<file path="config.mk">
export PLATFORM = asap7
export DESIGN_NAME = quadra_out_buf
export DESIGN_NICKNAME = d
export VERILOG_FILES = /design/src/rtl/quadra_out_buf_pkg.sv /design/src/rtl/quadra_out_buf_fifo.sv /design/src/rtl/quadra_out_buf.sv
export SDC_FILE = /design/constraint.sdc
export NUM_CORES = 1
export LEC_CHECK = 0
export BUFFER_PORTS_ARGS = -buffer_cell BUFx2_ASAP7_75t_R
export CELL_PAD_IN_SITES_DETAIL_PLACEMENT = 1
export CELL_PAD_IN_SITES_GLOBAL_PLACEMENT = 2
export CORE_MARGIN = 1.2
export CORE_UTILIZATION = 25
export CORNER = WC
export CTS_CLUSTER_SIZE = 12
export DETAILED_ROUTE_END_ITERATION = 10
export PLACE_DENSITY = 0.56
export SLEW_MARGIN = 5
export SYNTH_ARGS = -nofsm -noshare
export SYNTH_HDL_FRONTEND = slang
export SYNTH_HIERARCHICAL = 1
export SYNTH_MINIMUM_KEEP_SIZE = 0
export SYNTH_SLANG_ARGS = --single-unit
export TNS_END_PERCENT = 1
</file>
<file path="constraint.sdc">
# times in ps, capacitances in fF
create_clock -name clk -period 830 [get_ports clk]
set_input_delay 124.5 -clock clk [delete_from_list [all_inputs] [get_ports clk]]
set_output_delay 124.5 -clock clk [all_outputs]
set_load 0.5 [all_outputs]
</file>
<file path="src/rtl/quadra_out_buf_pkg.sv">
// Shared types and defaults for the quadratic evaluator's result buffer.
package quadra_out_buf_pkg;
    localparam int QB_Y_W   = 24;
    localparam int QB_LAT   = 3;
    localparam int QB_DEPTH = 8;

    typedef logic signed [QB_Y_W-1:0]    y_t;
    typedef logic [$clog2(QB_DEPTH):0]   qb_cnt_t;
endpackage

</file>
<file path="src/rtl/quadra_out_buf_fifo.sv">
// Circular result buffer: storage, pointers, occupancy count, push/pop/flush.
module qb_fifo #(
    parameter int W     = 24,
    parameter int DEPTH = 8
) (
    input  logic                     clk,
    input  logic                     rst_b,
    input  logic                     push,
    input  logic [W-1:0]             din,
    input  logic                     flush,
    input  logic                     out_ready,
    output logic                     out_valid,
    output logic [W-1:0]             dout,
    output logic [$clog2(DEPTH):0]   count
);
    localparam int AW = $clog2(DEPTH);

    logic [W-1:0]  mem [DEPTH];
    logic [AW-1:0] wr_ptr;
    logic [AW-1:0] rd_ptr;
    logic          pop;

    assign out_valid = (count != '0);
    assign pop       = out_valid && out_ready && !flush;
    assign dout      = mem[rd_ptr];

    always_ff @(posedge clk or negedge rst_b) begin
        if (!rst_b) begin
            wr_ptr <= '0;
            rd_ptr <= '0;
            count  <= '0;
        end else if (flush) begin
            wr_ptr <= '0;
            rd_ptr <= '0;
            count  <= '0;
        end else begin
            if (push) wr_ptr <= wr_ptr + AW'(1);
            if (pop)  rd_ptr <= rd_ptr + AW'(1);
            case ({push, pop})
                2'b10:   count <= count + (AW+1)'(1);
                2'b01:   count <= count - (AW+1)'(1);
                default: count <= count;
            endcase
        end
    end

    // Storage carries no reset; only entries below count are ever observed.
    always_ff @(posedge clk) begin
        if (push) mem[wr_ptr] <= din;
    end

    always_ff @(posedge clk) begin
        if (rst_b && push) assert (count != (AW+1)'(DEPTH));
    end
endmodule

</file>
<file path="src/rtl/quadra_out_buf.sv">
// Credit-based result stage: tags accepted arguments, captures y after LAT cycles.
module quadra_out_buf
    import quadra_out_buf_pkg::*;
#(
    parameter int Y_W   = $bits(y_t),
    parameter int LAT   = QB_LAT,
    parameter int DEPTH = QB_DEPTH
) (
    input  logic                     clk,
    input  logic                     rst_b,
    input  logic                     in_valid,
    output logic                     in_ready,
    input  logic                     flush,
    input  logic [Y_W-1:0]           y_in,
    output logic                     out_valid,
    output logic [Y_W-1:0]           out_data,
    input  logic                     out_ready,
    output logic                     busy,
    output logic [$clog2(DEPTH):0]   count
);
    localparam int CW = $clog2(DEPTH) + 1;
    localparam int SW = CW + 1;

    logic [LAT-1:0] vld_sr;
    logic [SW-1:0]  inflight;
    logic           acc;
    logic           push;

    always_comb begin
        inflight = '0;
        for (int k = 0; k < LAT; k++) begin
            inflight = inflight + SW'(vld_sr[k]);
        end
    end

    // Credit covers both buffered and in-flight results, so the FIFO never overruns.
    assign in_ready = ({1'b0, count} + inflight) < SW'(DEPTH);
    assign acc      = in_valid && in_ready && !flush;
    assign push     = vld_sr[LAT-1] && !flush;
    assign busy     = (|vld_sr) || (count != '0);

    always_ff @(posedge clk or negedge rst_b) begin
        if (!rst_b) begin
            vld_sr <= '0;
        end else if (flush) begin
            vld_sr <= '0;
        end else begin
            vld_sr[0] <= acc;
            for (int k = 1; k < LAT; k++) begin
                vld_sr[k] <= vld_sr[k-1];
            end
        end
    end

    qb_fifo #(
        .W     (Y_W),
        .DEPTH (DEPTH)
    ) u_fifo (
        .clk       (clk),
        .rst_b     (rst_b),
        .push      (push),
        .din       (y_in),
        .flush     (flush),
        .out_ready (out_ready),
        .out_valid (out_valid),
        .dout      (out_data),
        .count     (count)
    );
endmodule

</file>
<file path="asap7_excerpts/config.mk">
# Some lines of asap7/config.mk
# A value set with ?= is a default, which the design's own settings replace.
export DONT_USE_CELLS          = *x1p*_ASAP7* *xp*_ASAP7*
export DONT_USE_CELLS          += SDF* ICG*
export IO_PLACER_H             ?= M4
export IO_PLACER_V             ?= M5
export PLACE_DENSITY ?= 0.60
export MIN_ROUTING_LAYER       ?= M2
export MIN_CLK_ROUTING_LAYER   ?= M4
export MAX_ROUTING_LAYER       ?= M7
</file>
<file path="asap7_excerpts/tech.lef">
# Some lines of asap7/lef/asap7_tech_1x_201209.lef
LAYER M2
  TYPE ROUTING ;
  DIRECTION HORIZONTAL ;
  WIDTH 0.018 ;
  PITCH 0.045 0.036 ;
END M2
LAYER M3
  TYPE ROUTING ;
  DIRECTION VERTICAL ;
  PITCH 0.036 ;
  WIDTH 0.018 ;
END M3
LAYER M4
  TYPE ROUTING ;
  DIRECTION HORIZONTAL ;
  PITCH 0.048 ;
  WIDTH 0.024 ;
END M4
LAYER M5
  TYPE ROUTING ;
  DIRECTION VERTICAL ;
  PITCH 0.048 ;
  WIDTH 0.024 ;
END M5
LAYER M6
  TYPE ROUTING ;
  DIRECTION HORIZONTAL ;
  PITCH 0.064 ;
  WIDTH 0.032 ;
END M6
LAYER M7
  TYPE ROUTING ;
  DIRECTION VERTICAL ;
  PITCH 0.064 ;
  WIDTH 0.032 ;
  TYPE ROUTING ;
  DIRECTION VERTICAL ;
END M7
# Some lines of asap7/lef/asap7sc7p5t_28_R_1x_220121a.lef
SITE asap7sc7p5t
  CLASS CORE ;
  SIZE 0.054 BY 0.270 ;
END asap7sc7p5t
</file>
<file path="asap7_excerpts/setRC.tcl">
# Some lines of asap7/setRC.tcl
# Resistance in kohm and capacitance in fF, per um of wire. Final timing uses extracted values instead.
set_layer_rc -layer M2 -resistance 4.62311E-02 -capacitance 1.84542E-01
set_layer_rc -layer M3 -resistance 3.63251E-02 -capacitance 1.53955E-01
set_layer_rc -layer M4 -resistance 2.03083E-02 -capacitance 1.89434E-01
set_layer_rc -layer M5 -resistance 1.93005E-02 -capacitance 1.71593E-01
set_layer_rc -layer M6 -resistance 1.18619E-02 -capacitance 1.76146E-01
set_layer_rc -layer M7 -resistance 1.25311E-02 -capacitance 1.47030E-01
set_wire_rc -signal -resistance 3.23151E-02 -capacitance 1.73323E-01
set_wire_rc -clock -resistance 5.13971E-02 -capacitance 1.44549E-01
</file>
<file path="asap7_excerpts/cells.lib">
/* Parts of the Liberty data used for synthesis and timing (excerpt, values as in the source). It
   holds, for a selection of cell families, the type with the most instances after synthesis (run
   1). It also covers part of the worst setup path after synthesis (run 1). Some of that path's arcs
   have their delay table, in full. Where several tables fit an arc's edges, the slowest sets its
   delay; tables that set no delay on this path are left out. The other tables are samples, cut to
   their first index points. Units and nominal conditions, the same in each file, are given once.
   Other cells, attributes and tables are omitted. */
/* asap7/lib/NLDM/asap7sc7p5t_AO_RVT_SS_nldm_211120.lib.gz */
library (asap7sc7p5t_AO_RVT_SS_nldm_211120) {
  delay_model : table_lookup;
  capacitive_load_unit (1,ff);
  leakage_power_unit : "1pW";
  time_unit : "1ps";
  voltage_unit : "1V";
  nom_temperature : 100;
  nom_voltage : 0.63;
  operating_conditions (PVT_0P63V_100C) {
    process : 1;
    temperature : 100;
    voltage : 0.63;
  }
  lu_table_template (delay_template_7x7_x1) {
    variable_1 : input_net_transition;
    variable_2 : total_output_net_capacitance;
  }
  cell (AO21x1_ASAP7_75t_R) {
    area : 0.08748;
    leakage_power () {
      value : 1595.57;
    }
    pin (Y) {
      direction : output;
      function : "(A1 * A2) + (B)";
      max_capacitance : 46.08;
    }
    pin (A1) {
      direction : input;
      capacitance : 0.514506;
    }
    pin (A2) {
      direction : input;
      capacitance : 0.528252;
    }
    pin (B) {
      direction : input;
      capacitance : 0.529141;
    }
  }
  cell (AO221x1_ASAP7_75t_R) {
    area : 0.1458;
    pin (Y) {
      direction : output;
      function : "(A1 * A2) + (B1 * B2) + (C)";
      max_capacitance : 46.08;
      timing () {
        related_pin : "A2";
        timing_sense : positive_unate;
        timing_type : combinational;
        when : "(A1 * !B1 * !B2 * !C)";
        cell_rise (delay_template_7x7_x1) {
          index_1 ("5, 10, 20, 40, 80, 160, 320");
          index_2 ("0.72, 1.44, 2.88, 5.76, 11.52, 23.04, 46.08");
          values ( \
            "37.4248, 43.3024, 53.5598, 72.6113, 109.79, 183.616, 330.869", \
            "38.7241, 44.6127, 54.8704, 73.9408, 111.098, 184.942, 332.213", \
            "41.3295, 47.2351, 57.4805, 76.5568, 113.728, 187.568, 334.839", \
            "46.5535, 52.443, 62.4797, 81.5321, 118.683, 192.488, 339.779", \
            "56.0018, 61.9689, 72.2343, 91.3508, 128.558, 202.386, 349.684", \
            "70.3133, 76.5214, 87.0473, 106.107, 143.432, 217.357, 364.659", \
            "91.7054, 98.4429, 109.403, 128.871, 166.243, 240.227, 387.891" \
          );
        }
      }
    }
    pin (A1) {
      direction : input;
      capacitance : 0.437155;
    }
    pin (A2) {
      direction : input;
      capacitance : 0.404668;
    }
    pin (B1) {
      direction : input;
      capacitance : 0.483656;
    }
    pin (B2) {
      direction : input;
      capacitance : 0.451061;
    }
    pin (C) {
      direction : input;
      capacitance : 0.447895;
    }
  }
}
/* asap7/lib/NLDM/asap7sc7p5t_SEQ_RVT_SS_nldm_220123.lib */
library (asap7sc7p5t_SEQ_RVT_SS_nldm_220123) {
  power_lut_template (passive_power_template_7x1) {
    variable_1 : input_transition_time;
  }
  cell (DFFHQNx1_ASAP7_75t_R) {
    area : 0.2916;
    leakage_power () {
      value : 3148.24;
    }
    pin (QN) {
      direction : output;
      function : "IQN";
      max_capacitance : 46.08;
    }
    pin (CLK) {
      direction : input;
      capacitance : 0.446638;
      internal_power () {
        when : "(!D * !QN)";
        fall_power (passive_power_template_7x1) {
          index_1 ("5, 10, 20");
          values ( \
            "0.451302, 0.449199, 0.445102" \
          );
        }
      }
    }
    pin (D) {
      direction : input;
      capacitance : 0.524726;
    }
    ff (IQN,IQNN) {
      clocked_on : "CLK";
      next_state : "!D";
    }
  }
}
/* asap7/lib/NLDM/asap7sc7p5t_SIMPLE_RVT_SS_nldm_211120.lib.gz */
library (asap7sc7p5t_SIMPLE_RVT_SS_nldm_211120) {
  lu_table_template (delay_template_7x7_x1) {
    variable_1 : input_net_transition;
    variable_2 : total_output_net_capacitance;
  }
  cell (AND4x1_ASAP7_75t_R) {
    area : 0.10206;
    pin (Y) {
      direction : output;
      function : "(A * B * C * D)";
      max_capacitance : 46.08;
      timing () {
        related_pin : "D";
        timing_sense : positive_unate;
        timing_type : combinational;
        cell_rise (delay_template_7x7_x1) {
          index_1 ("5, 10, 20, 40, 80, 160, 320");
          index_2 ("0.72, 1.44, 2.88, 5.76, 11.52, 23.04, 46.08");
          values ( \
            "43.3914, 49.9069, 60.9127, 80.4772, 117.769, 191.556, 338.79", \
            "44.5257, 51.027, 62.0362, 81.602, 118.901, 192.684, 339.922", \
            "46.4281, 52.9465, 63.9305, 83.499, 120.806, 194.587, 341.828", \
            "49.7909, 56.275, 67.2258, 86.797, 124.097, 197.876, 345.118", \
            "55.1889, 61.8948, 73.0476, 92.7274, 130.075, 203.869, 351.122", \
            "63.6365, 70.4757, 81.997, 101.987, 139.692, 213.554, 360.796", \
            "76.2122, 83.6439, 95.6035, 116.203, 154.206, 228.543, 376.109" \
          );
        }
      }
    }
    pin (A) {
      direction : input;
      capacitance : 0.553061;
    }
    pin (B) {
      direction : input;
      capacitance : 0.510941;
    }
    pin (C) {
      direction : input;
      capacitance : 0.507309;
    }
    pin (D) {
      direction : input;
      capacitance : 0.526481;
    }
  }
  cell (NOR2x1_ASAP7_75t_R) {
    area : 0.08748;
    leakage_power () {
      value : 1352.53;
    }
    pin (Y) {
      direction : output;
      function : "(!A * !B)";
      max_capacitance : 46.08;
    }
    pin (A) {
      direction : input;
      capacitance : 0.940205;
    }
    pin (B) {
      direction : input;
      capacitance : 0.955654;
    }
  }
  cell (OR3x2_ASAP7_75t_R) {
    area : 0.10206;
    pin (Y) {
      direction : output;
      function : "(A) + (B) + (C)";
      max_capacitance : 92.16;
      timing () {
        related_pin : "C";
        timing_sense : positive_unate;
        timing_type : combinational;
        cell_rise (delay_template_7x7_x1) {
          index_1 ("5, 10, 20, 40, 80, 160, 320");
          index_2 ("1.44, 2.88, 5.76, 11.52, 23.04, 46.08, 92.16");
          values ( \
            "23.2836, 28.5539, 38.179, 56.8727, 93.8949, 167.757, 315.317", \
            "25.0373, 30.2509, 39.8945, 58.6036, 95.6604, 169.52, 317.091", \
            "28.8027, 33.9953, 43.6296, 62.3555, 99.4145, 173.28, 320.857", \
            "35.7237, 40.8909, 50.5149, 69.2507, 106.324, 180.211, 327.797", \
            "45.6803, 51.0223, 60.7352, 79.4262, 116.511, 190.396, 337.997", \
            "59.4615, 65.0903, 74.6134, 93.571, 130.603, 204.598, 352.089", \
            "77.6029, 83.8754, 94.0496, 112.696, 149.959, 224.207, 371.98" \
          );
        }
      }
    }
    pin (A) {
      direction : input;
      capacitance : 0.54974;
    }
    pin (B) {
      direction : input;
      capacitance : 0.50876;
    }
    pin (C) {
      direction : input;
      capacitance : 0.538296;
    }
  }
}
</file>
* Word level (Yosys, flattened, before mapping)
Memories as Yosys holds them, arrays and structs flattened.
Index checks and enable logic that the tools add are counted.
** Word-level totals
- Memory bits (writable) :: 192
- Memories :: 1
- Input port bits :: 29
- Output and inout bits :: 31
- Logic and storage cells :: 36
- Register bits after elaboration :: 13
** Operators by class
- Equal/unequal tests :: 2
- $lt $le $gt $ge :: 1
- Reductions and logical operators :: 12
- Mux-type cells :: 9
- $add $sub $neg :: 7
** Memories
- u_fifo.mem :: depth 8, width 24, read ports 1, clocked after Yosys merged registers in 0, wr ports 1, RTL line quadra_out_buf_fifo.sv:18 : logic [W-1:0] mem [DEPTH];
** Operator list (count)
- 3-bit two-way mux :: 5
- 4-bit one-hot mux with 2 select lines :: 1
- 3-bit by 1-bit adder with 3-bit output, second input constant :: 2
- 4-bit by 3-bit adder with 5-bit output :: 1
- 1-bit logical AND :: 5
- 5-bit by 4-bit less-than comparator with 1-bit output, second input constant :: 1
- 4-bit by 1-bit adder with 4-bit output, second input constant :: 1
- 4-bit two-way mux :: 1
- 2-bit nonzero test :: 2
- 4-bit nonzero test :: 1
- 4-bit by 1-bit subtractor with 4-bit output, second input constant :: 1
- 2-bit by 1-bit adder with 3-bit output :: 1
- 3-bit nonzero test :: 1
- 3-bit OR reduction :: 1
- 1-bit by 1-bit adder with 2-bit output :: 1
- 2-bit by 1-bit == test with 1-bit output, second input constant :: 1
- 2-bit == test, second input constant :: 1
- 1-bit two-way mux :: 2
- 1-bit zero test :: 1
- 1-bit logical OR :: 1

* Depth between registers and ports, before layout
Gate-level depths: netlist (run 1).
- Depth after elaboration :: 7
- Depth in mapped cells :: 8
- Mapped depth without buffers :: 8

* Cells and area by module
The synthesis (run 1) kept the hierarchy.
** By module, submodules not included
- qb_fifo :: cells an instance 1068, area each 138.043 µm², seq. area each 59.778 µm², times used 1
- quadra_out_buf :: cells an instance 21, area each 2.726 µm², seq. area each 1.137 µm², times used 1

* Least setup slack after synthesis (run 1)
Ideal clock, no wire load.
- Kind :: register -> register
- Start point :: register u_fifo.count[0]
- End point :: register u_fifo.count[2]
- Cell stages (with the launch flop) :: 8
- Arrival :: 410.8 ps
- Buffers on the path :: 0
- Clock period less this slack :: 444.7 ps
- Path slack :: 385.3 ps
- Required time :: 796.1 ps
- Library setup time :: 33.9 ps
- Path through :: DFFASRHQNx1 -> AND4x2 -> OR3x2 -> NOR2x1 -> FAx1 -> AND4x1 -> AO221x1 -> AO21x2
** On the way
- Word-level cells in the longest chain between the ends :: 6
- Elaborated cells on any way between the ends :: 10
- Classes of those cells :: add/sub (2); eq/ne (2); mux (2); reduce/logical (4)
** RTL lines
- from (decl) :: RTL line quadra_out_buf_fifo.sv:14 : output logic [$clog2(DEPTH):0] count
- from (signal assigned) :: RTL line quadra_out_buf_fifo.sv:40 : 2'b10: count <= count + (AW+1)'(1);
- from (signal assigned) :: RTL line quadra_out_buf_fifo.sv:41 : 2'b01: count <= count - (AW+1)'(1);
- from (signal assigned) :: RTL line quadra_out_buf_fifo.sv:42 : default: count <= count;
- 4-bit nonzero test :: RTL line quadra_out_buf_fifo.sv:23 : assign out_valid = (count != '0);
- 1-bit logical AND (2 in series) :: RTL line quadra_out_buf_fifo.sv:24 : assign pop = out_valid && out_ready && !flush;
- 2-bit by 1-bit == test with 1-bit output or 2-bit == test (tied branches) :: RTL line quadra_out_buf_fifo.sv:39 : case ({push, pop})
- 4-bit one-hot mux with 2 select lines :: RTL line quadra_out_buf_fifo.sv:39
- 4-bit two-way mux :: RTL line quadra_out_buf_fifo.sv:32 : end else if (flush) begin
Several ways; a longest one is shown, not always the timed one.
A chain may end at the register's enable or synchronous reset.

* Worst setup path after layout (run 1)
- Start point :: register u_fifo.rd_ptr[1]
- End point :: output port out_data[10]
** On the way
- Word-level cells in the longest chain between the ends :: 1
** RTL lines
- from (decl) :: RTL line quadra_out_buf_fifo.sv:20 : logic [AW-1:0] rd_ptr;
- from (signal assigned) :: RTL line quadra_out_buf_fifo.sv:38 : if (pop) rd_ptr <= rd_ptr + AW'(1);
- memory 8 x 24 bit
- to (decl) :: RTL line quadra_out_buf.sv:16 : output logic [Y_W-1:0] out_data,
No other way between the ends.

* Use of the excerpt's cells after synthesis (run 1)
** Cells by type
- AO21x1 :: count 196, area of all instances 17.146 µm²
- DFFHQNx1 :: count 192, area of all instances 55.987 µm²
- NOR2x1 :: count 159, area of all instances 13.909 µm²
- AND4x1 :: count 7, area of all instances 0.714 µm²
- AO221x1 :: count 2, area of all instances 0.292 µm²
- OR3x2 :: count 1, area of all instances 0.102 µm²
- types not in the excerpt (32) :: count 532, area of all instances 52.619 µm²
- total :: count 1089, area of all instances 140.770 µm²

* Worst setup path after synthesis (run 1), arc by arc
Ideal clock, no wire load.
** Start of the path
- Kind :: register -> register
- Clock arrival at the launching flip-flop :: 0.0 ps
** Arc by arc
- DFFASRHQNx1 :: arc CLK->QN, edge in and out rise->rise, input transition 0.0 ps, fanout 7, load 4.13 fF, arc delay 104.9 ps
- AND4x2 :: arc C->Y, edge in and out rise->rise, input transition 78.9 ps, fanout 5, load 2.59 fF, arc delay 71.9 ps
- OR3x2 :: arc C->Y, edge in and out rise->rise, input transition 35.6 ps, fanout 5, load 3.73 fF, arc delay 42.2 ps
- NOR2x1 :: arc B->Y, edge in and out rise->fall, input transition 32.0 ps, fanout 1, load 1.40 fF, arc delay 22.9 ps
- FAx1 :: arc CI->CON, edge in and out fall->rise, input transition 23.9 ps, fanout 2, load 1.11 fF, arc delay 38.3 ps
- AND4x1 :: arc D->Y, edge in and out rise->rise, input transition 71.3 ps, fanout 2, load 1.24 fF, arc delay 58.8 ps
- AO221x1 :: arc A2->Y, edge in and out rise->rise, input transition 31.2 ps, fanout 1, load 0.51 fF, arc delay 42.6 ps
- AO21x2 :: arc A1->Y, edge in and out rise->rise, input transition 18.8 ps, fanout 1, load 0.53 fF, arc delay 29.2 ps
** End of the path
- Arrival :: 410.8 ps
- Required time :: 796.1 ps
- Path slack :: 385.3 ps

==> results.toml, run 1 <==
[run_status]
status = "finished clean"

[timing]
fmax_mhz = 1400
finalCriticalPeriod_ps = 713
setup_violations = 0
timing.final.crit_share_pct = 85.9
worstMarginPinSlew_ps = 245
skew_ps = 13.1
worst_slack_ps = 117
hold_viol_final = 0
tns_ps = 0
rsz0062_at_grt = "no"
report.final.slew_viol_count = 0
slew_headroom_pct = 23.6

[yosys]
synth_cells = 1089
synth_comb_area_leader = "compound AO/OA/AOI/OAI gates"
synth-xor-area-share_pct = 0.580
synth_simple_gate_area_share_pct = 22.7
synth_area_per_cell_sq_um = 0.129
synth-compound-area-share_pct = 24.5
ys_ff_latch = 205
yosys.area.top_type_share_pct = 39.8
yosysUniqueCellTypes = 38
synth_area_sq_um = 141
yosys.area.top_type = "DFFHQNx1"
seq_area_frac_synth_pct = 43.3
synth.area.top_cells = "DFFHQNx1 (40%), AO21x1 (12%), NOR2x1 (9.9%), OA211x2 (6.0%), NAND2x1 (4.5%)"
synth_adder_area_share_pct = 0.145
yosys_warnings = 33

[finish]
num-fill-cells = 2808
drive_gt1_share_pct = 25.8
layout.cells.non_filler = 1300
area_growth_pct = 7.32
num_antenna_cells = 0
nets = 1153
fin_area_sq_um = 151

[setup_path]
reg2reg_slack_ps = 305
path_max_fanout = 36
cp-end-kind = "output pin"
timing.rr.start = "vld_sr[2]"
crit_start = "u_fifo/rd_ptr[1]"
cp_top_family = "buffers and inverters"
critPathCapture = "out_data[10]"
timing.rr.end = "u_fifo/mem[4][19]"
path_cells = "INVx3 > BUFx2 > OAI21x1 > AO21x1 > OA21x2 > BUFx2"
max_stage_delay_ps = 126
required_ps = 706
crit_arrival_ps = 589
cp_slowest_cell = "DFFASRHQNx1"
crit_top_cell = "BUFx2"
crit_buf_inv = 3
cp-start-kind = "register"
reg2regPathDepth = 5
worstSetupPathType = "reg2out"
crit_cells = 6

[floorplan]
coreArea_sq_um = 556
rows = 87
initial_core_util_pct = 25.3
dieArea_sq_um = 683
die_w_um = 26.1
pin_count = 60
fp.dieH_um = 26.1

[clock_tree]
clk_pin_slew_ps = 18
tritoncts_num_sinks = 205
root_buffer = "BUFx8"
cts_max_level = 1
ctsResizeCount = 0
cts_buffer_depth = 3
clk_latency_ps = 129
cts_tree = "done"
cts_inserted_buffers = 21

[grt]
grt_pass1_wl_um = 5080
first_global_vias = 8633
m4_usage_pct = 1.32
grt.overflow.total = 0
grt_usage_pct = 5.97
grt-busiest-layer = "M2"
grt_max_degree = 77
grt_use_m3_pct = 11.7
grt_use_m2_pct = 14.9

[place]
gp_congestion = 0.526
place_area_sq_um = 144
place_ws_ps = 226
dp_cells = 1273
port_buffers = 59
dp_hpwl_um = 1930

[pwr]
p_leak_uw = 1.93
p_per_area_nw_per_um2 = 3630
power_uw = 548
irDropWorstVdd_v = 0.000977

[route]
drtAntennaViolNets = 0
wl_um = 3410
wl_per_cell_um = 2.62
drc_errors = 0
vias_per_cell = 7.02
first_pass_iters = 4
drt_iter0_markers = 214
vias = 9124

[flow_run]
drv_cap = 0

[min_path]
hold_path_class = "in2async"
## area by class of cell
class	count	area [sq um]	area share, %
clock buffers	24	6.52	4.31
clock inverters	2	0.467	0.309
inverters	90	4.05	2.68
multi-input cells	715	67.5	44.7
flip-flops and latches	205	60.9	40.3
well taps	174	5.07	3.36
tie cells	13	0.569	0.376
repair buffers	77	5.93	3.93
## where the power goes
part | internal (uW) | switching [uW] | leakage [uW] | total [uW]
registers | 244 | 8.76 | 0.627 | 253
logic | 45.6 | 25.4 | 1.16 | 72.2
clock network | 130 | 92.3 | 0.146 | 223
## cells in the mapped netlist (all sizes together)
cell type	count
OR5	1
FA	1
OR2	25
AOI21	2
OR3	29
NOR2	160
OR4	6
DFFASRHQN	13
AO21	220
AND3	30
TIEHI	2
AOI211	1
OA211	73
OAI21	27
AO22	1
NAND2	74
AND2	25
DFFHQN	192
OA21	24
XNOR2	5
INV	90
BUF	77
AO221	2
AND4	9
## layer usage
metal  routed length [um]  up-vias
M1                      -     3671
M2                   1610     5151
M3                   1570      237
M4                    142       65
M5                     80        0
M6                      0        0
M7                      0        -
## worst min path at each step
stage / endpoint / slack [ps] / cells after the start
floorplan: vld_sr[2] / 86 / 1
global placement: vld_sr[2] / 94 / 1
detailed placement: vld_sr[2] / 92 / 1
CTS: u_fifo/count[1] / 22 / 2
global route: u_fifo/wr_ptr[0] / 21 / 2
finish: u_fifo/count[0] / 25 / 2
## cells in the final DEF (no fill, tap or decap), types with 2 or more instances in the layout
cell	Yosys	layout
AND2x2	24	24
AND3x1	29	29
AND4x1	7	7
AND4x2	2	2
AO21x1	196	196
AO21x2	24	24
AO221x1	2	2
AOI21x1	2	2
BUFx16f	0	18
BUFx2	24	70
BUFx3	22	5
BUFx5	0	4
BUFx8	0	3
DFFASRHQNx1	13	13
DFFHQNx1	192	192
INVx1	85	83
INVx2	4	6
NAND2x1	73	73
NOR2x1	159	159
OA211x2	73	73
OA21x2	24	24
OAI21x1	27	27
OR2x2	25	25
OR3x1	28	28
OR4x1	6	6
TIEHIx1	2	13
XNOR2x2	4	4
## cells by family after synthesis
logic type      after synthesis
xor+xnor                      5
simple gates                359
fa+ha+maj                     1
other cells                   2
buf+inv                     167
flops                       205
compound gates              350
## registers in the layout, summed over array words and instances, names as in the netlist
name,flops
u_fifo/mem,192
u_fifo/count,4
u_fifo/rd_ptr,3
u_fifo/wr_ptr,3
vld_sr,3
## stage by stage
step           utilization, %  hold slack [ps]
6_report                 27.2             25.0
5_1_grt                  27.2             21.3
4_1_cts                  27.2             21.8
3_5_place_dp             25.9             92.3
3_3_place_gp             25.9             93.8
2_1_floorplan               -             86.2
## repair_timing
item / 4_1_cts / 5_1_grt
setup endpoints to repair: 0 / 0
hold buffers: 1 / 0
hold endpoints to repair: 11 / 0
setup buffers: 0 / 0
Note: power is estimated with default switching activity, not from simulation.
==> inputs of run 2 (changes only) <==
==> constraint.sdc (replaced) <==
# times in ps, capacitances in fF
create_clock -name clk -period 830 [get_ports clk]
set_input_delay 166 -clock clk [delete_from_list [all_inputs] [get_ports clk]]
set_output_delay 166 -clock clk [all_outputs]
set_load 0.5 [all_outputs]
==> results.toml, run 2 (synthesized netlist as in run 1, its figures left out) <==
[run_status]
status = "finished clean"

[timing]
worstMarginPinSlew_ps = 239
fmax_mhz = 1360
tns_ps = 0
rsz0062_at_grt = "no"
slew_headroom_pct = 25.2
timing.final.crit_share_pct = 88.6
skew_ps = 12.2
hold_viol_final = 0
report.final.slew_viol_count = 0
finalCriticalPeriod_ps = 735
setup_violations = 0

[finish]
largest_reg_flops = 192
fin_area_sq_um = 151
num-fill-cells = 2840
num_antenna_cells = 0
area_growth_pct = 7.33
largest_register = "u_fifo/mem"
final_common_cell = "AO21x1"
layout.cells.non_filler = 1301
reg_top3 = "u_fifo/mem x192, u_fifo/count x4"
drive_gt1_share_pct = 25.9
nets = 1152
fin_util_pct = 27.2
final_cell_mix = "AO21x1 (196), DFFHQNx1 (192), NOR2x1 (159)"

[floorplan]
pin_count = 60
fp.dieH_um = 26.1
dieArea_sq_um = 683
coreArea_sq_um = 556
initial_core_util_pct = 25.3
rows = 87
die_w_um = 26.1

[flow_run]
drv_cap = 0

[place]
dp_hpwl_um = 1920
port_buffers = 59
gp_congestion = 0.522
place_area_sq_um = 144
dp_cells = 1273

[setup_path]
required_ps = 664
path_max_fanout = 53
crit_buf_inv = 2
path_cells = "BUFx3 > OR2x2 > OAI21x1 > AO21x1 > OA21x2 > BUFx2"
crit_start = "u_fifo/rd_ptr[1]"
cp_top_family = "buffers and inverters"
cp_slowest_cell = "BUFx3"
crit_arrival_ps = 569
max_stage_delay_ps = 121
cp-end-kind = "output pin"
cp-start-kind = "register"
timing.rr.start = "vld_sr[2]"
worstSetupPathType = "reg2out"

[route]
drc_errors = 0
drtAntennaViolNets = 0
wl_per_cell_um = 2.55
first_pass_iters = 4
wl_um = 3320
vias_per_cell = 7.02
vias = 9135
drt_iter0_markers = 184

[pwr]
power_uw = 549
p_leak_uw = 1.93
irDropWorstVdd_v = 0.000966
p_per_area_nw_per_um2 = 3630

[grt]
grt_max_degree = 66
grt_pass1_wl_um = 5020
grt_use_m3_pct = 11.4
grt_usage_pct = 5.83
grt.overflow.total = 0
grt-busiest-layer = "M2"
m4_usage_pct = 1.28
first_global_vias = 8691
grt_use_m2_pct = 14.6

[clock_tree]
clk_latency_ps = 127
clk_pin_slew_ps = 18
cts_buffer_depth = 3
cts_max_level = 1
tritoncts_num_sinks = 205
cts-hold-fix-buffers = 0
cts_inserted_buffers = 21
ctsResizeCount = 0
cts_tree = "done"
cts_setup_buffers = 0
root_buffer = "BUFx8"

[min_path]
hold_path_class = "in2async"
## run 2: cell types whose count changed in the layout (fill, tap and decap cells not counted), sizes merged
| cell | previous run | this run |
|---|---|---|
| BUF | 101 | 102 |
## run 2: final timing paths
kind | endpoint | slack [ps] | cells past startpoint
worst max-delay path | out_data[12] | 95 | 6
worst min-delay path | u_fifo/count[1] | 46 | 1
worst max register to register | u_fifo/mem[1][12] | 320 | 4
worst min register to register | vld_sr[2] | 93 | 1
max in group asynchronous | u_fifo/wr_ptr[2] | 751 | 1
min in group clk | vld_sr[0] | 83 | 4
## run 2: routing by layer
layer	vias up	wire length (um)
M7	-	0
M1	3672	-
M3	218	1530
M4	68	133
M5	0	87
M2	5177	1570
M6	0	0
## run 2: stage by stage
stage,hold WS [ps],setup WS [ps]
finish,45.6,94.9
floorplan,86.2,348
global placement,94.1,204
CTS,41.2,86.0
global route,40.4,63.0
detailed placement,93.0,200
## run 2: report_power, final
part / switching [uW] / leakage [uW] / total [uW] / internal (uW)
Sequential: 8.76 / 0.627 / 253 / 244
Clock: 92.0 / 0.148 / 224 / 132
Combinational: 24.6 / 1.15 / 71.3 / 45.6
## run 2: layout make-up
| type | instances | area [sq um] | share of cell area, % |
|---|---|---|---|
| clock buffers | 26 | 6.66 | 4.41 |
| clock inverters | 2 | 0.467 | 0.309 |
| inverters | 90 | 4.05 | 2.68 |
| multi-input cells | 715 | 67.5 | 44.7 |
| flip-flops and latches | 205 | 60.9 | 40.3 |
| well taps | 174 | 5.07 | 3.36 |
| tie cells | 13 | 0.569 | 0.376 |
| repair buffers | 76 | 5.80 | 3.84 |
